<file path="src/rtl/mem_arbiter.sv">
//==============================================================================
// mem_arbiter - data-priority RAM arbiter with bounded instruction starvation.
// Revision 1.0
//==============================================================================
`default_nettype none

module mem_arbiter #(
  parameter int ADDR_W      = 32,
  parameter int DATA_W      = 32,
  parameter int MAX_DSTREAK = 4
) (
  input  logic              CLK,
  input  logic              nRST,
  input  logic              iREN,
  input  logic [ADDR_W-1:0] iaddr,
  output logic [DATA_W-1:0] iload,
  output logic              ihit,
  input  logic              dREN,
  input  logic              dWEN,
  input  logic [ADDR_W-1:0] daddr,
  input  logic [DATA_W-1:0] dstore,
  output logic [DATA_W-1:0] dload,
  output logic              dhit,
  output logic              ramREN,
  output logic              ramWEN,
  output logic [ADDR_W-1:0] ramaddr,
  output logic [DATA_W-1:0] ramstore,
  input  logic [DATA_W-1:0] ramload,
  input  logic              ramrdy,
  output logic              busy
);

  localparam int SW = (MAX_DSTREAK < 1) ? 1 : $clog2(MAX_DSTREAK + 1);
  localparam logic [SW-1:0] STREAK_MAX = SW'(MAX_DSTREAK);

  typedef enum logic [1:0] {
    IDLE  = 2'd0,
    DATA  = 2'd1,
    INSTR = 2'd2
  } state_t;

  state_t        state_q, state_d;
  logic [SW-1:0] dstreak_q, dstreak_d;
  logic          dreq;
  logic          force_i;

  assign dreq    = dREN | dWEN;
  assign force_i = iREN && (MAX_DSTREAK != 0) && (dstreak_q == STREAK_MAX);

  always_ff @(posedge CLK or negedge nRST) begin
    if (!nRST) begin
      state_q   <= IDLE;
      dstreak_q <= '0;
    end else begin
      state_q   <= state_d;
      dstreak_q <= dstreak_d;
    end
  end

  always_comb begin
    state_d   = state_q;
    dstreak_d = dstreak_q;
    ramREN    = 1'b0;
    ramWEN    = 1'b0;
    ramaddr   = '0;
    ramstore  = '0;
    ihit      = 1'b0;
    dhit      = 1'b0;
    iload     = '0;
    dload     = '0;
    busy      = (state_q != IDLE);

    case (state_q)
      IDLE: begin
        // The streak only moves on a grant edge, never during a held grant.
        if (dreq && !force_i) begin
          state_d = DATA;
          if (!iREN)
            dstreak_d = '0;
          else if (dstreak_q != STREAK_MAX)
            dstreak_d = dstreak_q + 1'b1;
        end else if (iREN) begin
          state_d   = INSTR;
          dstreak_d = '0;
        end
      end

      DATA: begin
        ramaddr  = daddr;
        ramstore = dstore;
        ramWEN   = dWEN;
        ramREN   = dREN & ~dWEN;
        dhit     = ramrdy & dreq;
        if (dhit)
          dload = ramload;
        if (dhit || !dreq)
          state_d = IDLE;
      end

      INSTR: begin
        ramaddr = iaddr;
        ramREN  = iREN;
        ihit    = ramrdy & iREN;
        if (ihit)
          iload = ramload;
        if (ihit || !iREN)
          state_d = IDLE;
      end

      default: state_d = IDLE;
    endcase
  end

endmodule

`default_nettype wire

</file>
<file path="config.mk">
export PLATFORM = ihp-sg13g2
export DESIGN_NAME = mem_arbiter
export DESIGN_NICKNAME = d
export VERILOG_FILES = /design/src/rtl/mem_arbiter.sv
export SDC_FILE = /design/constraint.sdc
export NUM_CORES = 1
export LEC_CHECK = 0
export BUFFER_PORTS_ARGS = -buffer_cell sg13g2_buf_2
export CORE_UTILIZATION = 32
export CTS_CLUSTER_SIZE = 4
export DETAILED_ROUTE_END_ITERATION = 8
export HOLD_SLACK_MARGIN = 0.06
export PLACE_DENSITY = 0.88
export SLEW_MARGIN = 20
export SYNTH_ARGS = -nofsm -noshare
export SYNTH_HDL_FRONTEND = slang
export SYNTH_SLANG_ARGS = --single-unit
</file>
<file path="constraint.sdc">
create_clock -name CLK -period 1.9 [get_ports CLK]
set_clock_uncertainty 0.2 [all_clocks]
set_input_delay 0.285 -clock CLK [delete_from_list [all_inputs] [get_ports CLK]]
set_output_delay 0.285 -clock CLK [all_outputs]
set_load 0.05 [all_outputs]
</file>
-- After elaboration in Yosys (flattened, before gate mapping)
Cells that the tools add are included.
- equality and inequality tests: 8
- add/sub/neg operators: 1
- reduce and logical (&&, ||, !) cells: 12
- multiplexer cells: 19
- bitwise logic cells: 5
- operators by type and width (operator ; count):
    two-way mux 32 bit ; 5
    case mux 32 bit (2 select lines) ; 1
    two-way mux 3 bit ; 4
    two-way mux 2 bit ; 4
    != test 3 bit (second input constant) ; 2
    case mux 2 bit (3 select lines) ; 1
    AND reduction 3 bit ; 2
    != test 2 bit (second input constant) ; 2
    nonzero test 2 bit ; 2
    adder 3 x 1 -> 3 bit (second input constant) ; 1
    AND 1 bit ; 3
    equality test 3 bit (second input constant) ; 1
    logical NOT 1 bit ; 3
    two-way mux 1 bit ; 3
    != test 3 x 2 -> 1 bit (second input constant) ; 1
    equality test 2 x 1 -> 1 bit (second input constant) ; 1
    equality test 2 bit (second input constant) ; 1
    logical AND 1 bit ; 2
    logical NOT 2 bit ; 1
    logical OR 1 bit ; 2
    case mux 1 bit (2 select lines) ; 1
    inverter 1 bit ; 1
    bitwise OR 1 bit ; 1
- output and inout port bits: 133
- bits in registers: 5
- logic and storage cells: 47

-- Logic depth before layout (Yosys ltp)
- word-level depth: 6
- depth in mapped cells: 6
- mapped depth without buffers: 4

-- Worst setup path after synthesis
OpenSTA, ideal clock, no wires.
- path kind: input port to output port
- start: input port dWEN
- end: output port dload[22]
- cell stages on the path: 6
- setup slack: 451 ps
- arrival: 964 ps
- buffers on the path: 3
- required time: 1415 ps
- cells stage by stage: or2_1 > buf_2 > and3_1 > buf_8 > buf_8 > and2_1
- word-level cells in the longest chain between the ends: 4
- ends and longest elaborated chain (item ; RTL line ; source):
    from (decl) ; 19 ; input logic dWEN,
    bitwise OR 1 bit ; 47 ; assign dreq = dREN | dWEN;
    AND 1 bit ; 93 ; dhit = ramrdy & dreq;
    two-way mux 32 bit ; 94 ; if (dhit)
    two-way mux 32 bit ; 73 ; case (state_q)
    to (decl) ; 22 ; output logic [DATA_W-1:0] dload,
No other way between the ends.

-- Final worst setup path
- start: register state_q[0]
- end: output port dload[17]
- word-level cells in the longest chain between the ends: 2
- ends and longest elaborated chain (item ; RTL line ; source):
    from (decl) ; 42 ; state_t state_q, state_d;
    from (signal assigned) ; 55 ; state_q <= state_d;
    equality test 2 x 1 -> 1 bit ; 73 ;
    two-way mux 32 bit ; 73 ;
No other way between the ends.

==> results_dict.tcl <==
set metrics [dict create \
    cts_hold_buf 0 \
    switchingPower_mw 0.934 \
    coreArea_um2 7070 \
    finalPower_mw 1.59 \
    drv_fanout 0 \
    hold_class "input pin to async pin" \
    finalCritPeriodShare_pct 94.0 \
    pwr-share-clk_pct 5.8 \
    rsz0062_at_grt "no" \
    synth_nets 361 \
    vias 2407 \
    utilization_pct 67.0 \
    grt_pass1_wl_um 18800 \
    swShare_pct 58.8 \
    h-tree-depth 1 \
    finalSetupTns_ns 0 \
    netlist_area_um2 2330 \
    fillCellCount 419 \
    die_y_um 120 \
    cts_sinks 5 \
    drtIter0Drc 124 \
    power_report.internal_total_mw 0.655 \
    path_max_fanout 8 \
    yosys.area.top_type "and2_1" \
    yosys_warnings 1 \
    synth_top_area_share_pct 38.6 \
    postCtsSetupBuffers 0 \
    portBuffers 266 \
    mostFrequentLayoutCells "buf_2 (267), and2_1 (99), inv_1 (36)" \
    path_clk_slew_ns 0.03 \
    antenna_found_initial 0 \
    final_common_cell "buf_2" \
    ant_nets 0 \
    seq_area_frac_synth_pct 10.5 \
    wl_um 13600 \
    arrival_ns 1.30 \
    end_kind "output port" \
    die_w_um 120 \
    clk_latency_ns 0.16 \
    overflow 0 \
    hold_viol_final 0 \
    layout-drive-gt1-share_pct 53.6 \
    fin_crit_ns 1.79 \
    post_drt_via_cell_ratio 4.73 \
    io-pin-count 267 \
    power.share.sequential_pct 13.5 \
    num_rows 22 \
    tap_cells 0 \
    syn_to_final_growth_pct 103 \
    setup_viol 0 \
    die_area_um2 14500 \
    detail_route.first_pass.iterations 4 \
    worst_pin_slew_ns 0.198 \
    worst_setup_path_start_kind "register" \
    power.leakage_nw 181 \
    timing.slew.headroom_pct 92.1 \
    fmax_ghz 0.560 \
    cts_root_buf "buf_4" \
    initial_core_util_pct 33.0 \
    slew_viol_final 0 \
    synthTopCellsByArea "and2_1 (39%), a22oi_1 (15%), dfrbpq_1 (11%)" \
    dp_hpwl_um 12500 \
    cp.required_ns 1.41 \
    avgSynthCellArea_um2 10.3 \
    crit_type "register to output port" \
    drc 0 \
    synthCells 227 \
    cts_buffer_depth 2 \
    cts_resized 0 \
    pwr-share-comb_pct 80.7 \
    place.gp.congestion 0.648 \
    ys_types 22 \
    num_antenna_cells 0 \
    fin_hold_ws_ns 0.143 \
    peakVddDrop_mv 3.92 \
    power_density_nw_per_um2 336 \
    maxCapViolCount 0 \
    wl_per_cell_um 26.6 \
    status "finished clean" \
    grtUsageTotal_pct 12.0 \
    cts_tree "done" \
    grt_pass1_vias 2505 \
    cts_buffers 3 \
    fin_nets 644 \
    ys_ff_latch 5 \
    grt_max_degree 9 \
]
-- critical path, stage by stage, from the launching register on --
cell and delay (ns):
dfrbpq_1 0.26, nor2b_2 0.20, and3_2 0.22, buf_1 0.17, and2_1 0.14, buf_2 0.15
-- metal layers --
layer / wire length (um) / GRT usage [%] / vias up
Metal1: - / - / 1296
Metal2: 6660 / 27.8 / 1056
Metal3: 6720 / 20.8 / 53
Metal4: 182 / 0 / 2
Metal5: 5 / 0 / -
-- per-stage QoR --
stage	instance area, um^2	cells	worst slack (ns)
after global placement	4680	505	0.280
after global routing	4740	509	0.0173
final	4740	509	0.113
after floorplan	2330	227	0.451
after CTS	4730	509	0.0726
after detailed placement	4680	505	0.215
-- synthesized netlist by cell type (all sizes together) --
cell type,instances
a22oi,33
o21ai,5
nand2,2
nor4,2
or2,1
nand4,5
buf,21
dfrbpq,5
nand2b,1
and2,99
a221oi,1
a21oi,2
or4,1
and3,2
inv,35
nor3,3
nor2,2
nor2b,7
-- flip-flops by register name, summed over array words and instances, names as in the netlist --
signal / flops
state_q: 2
dstreak_q: 3
-- layout make-up --
| type | count | area, um^2 | area share, % |
|---|---|---|---|
| repair buffers | 299 | 2650 | 56.1 |
| multi-input cells | 166 | 1600 | 33.7 |
| flip-flops and latches | 5 | 245 | 5.17 |
| inverters | 35 | 191 | 4.02 |
| clock buffers | 3 | 43.5 | 0.920 |
| clock inverters | 1 | 5.44 | 0.115 |
-- final timing paths --
path / startpoint / end / slack, ns / depth (start not counted)
max: state_q[0] / dload[17] / 0.11 / 5
min: nRST / dstreak_q[0] / 0.14 / 1
max reg2reg: state_q[1] / dstreak_q[2] / 0.75 / 5
min reg2reg: state_q[0] / state_q[1] / 0.16 / 1
max in group asynchronous: nRST / dstreak_q[2] / 1.33 / 1
min in group CLK: state_q[0] / state_q[1] / 0.16 / 1
-- power by group through the flow --
| stage | Combinational [mW] | Clock [mW] | Sequential [mW] |
|---|---|---|---|
| after floorplan | 0.890 | 0 | 0.204 |
| after global placement | 1.26 | 0 | 0.214 |
| after detailed placement | 1.28 | 0 | 0.216 |
| after CTS | 1.28 | 0.0919 | 0.215 |
| after global routing | 1.35 | 0.103 | 0.218 |
| final | 1.28 | 0.0915 | 0.215 |
-- logic make-up (layout without fill, tap and decap cells) --
logic type      after synthesis  in the layout  share of synthesized area (%)
simple gates                125            125                           49.8
compound gates               41             41                           18.7
buf+inv                      56            338                           21.0
flops                         5              5                           10.5
No activity file was read; power rests on OpenSTA's default activity.
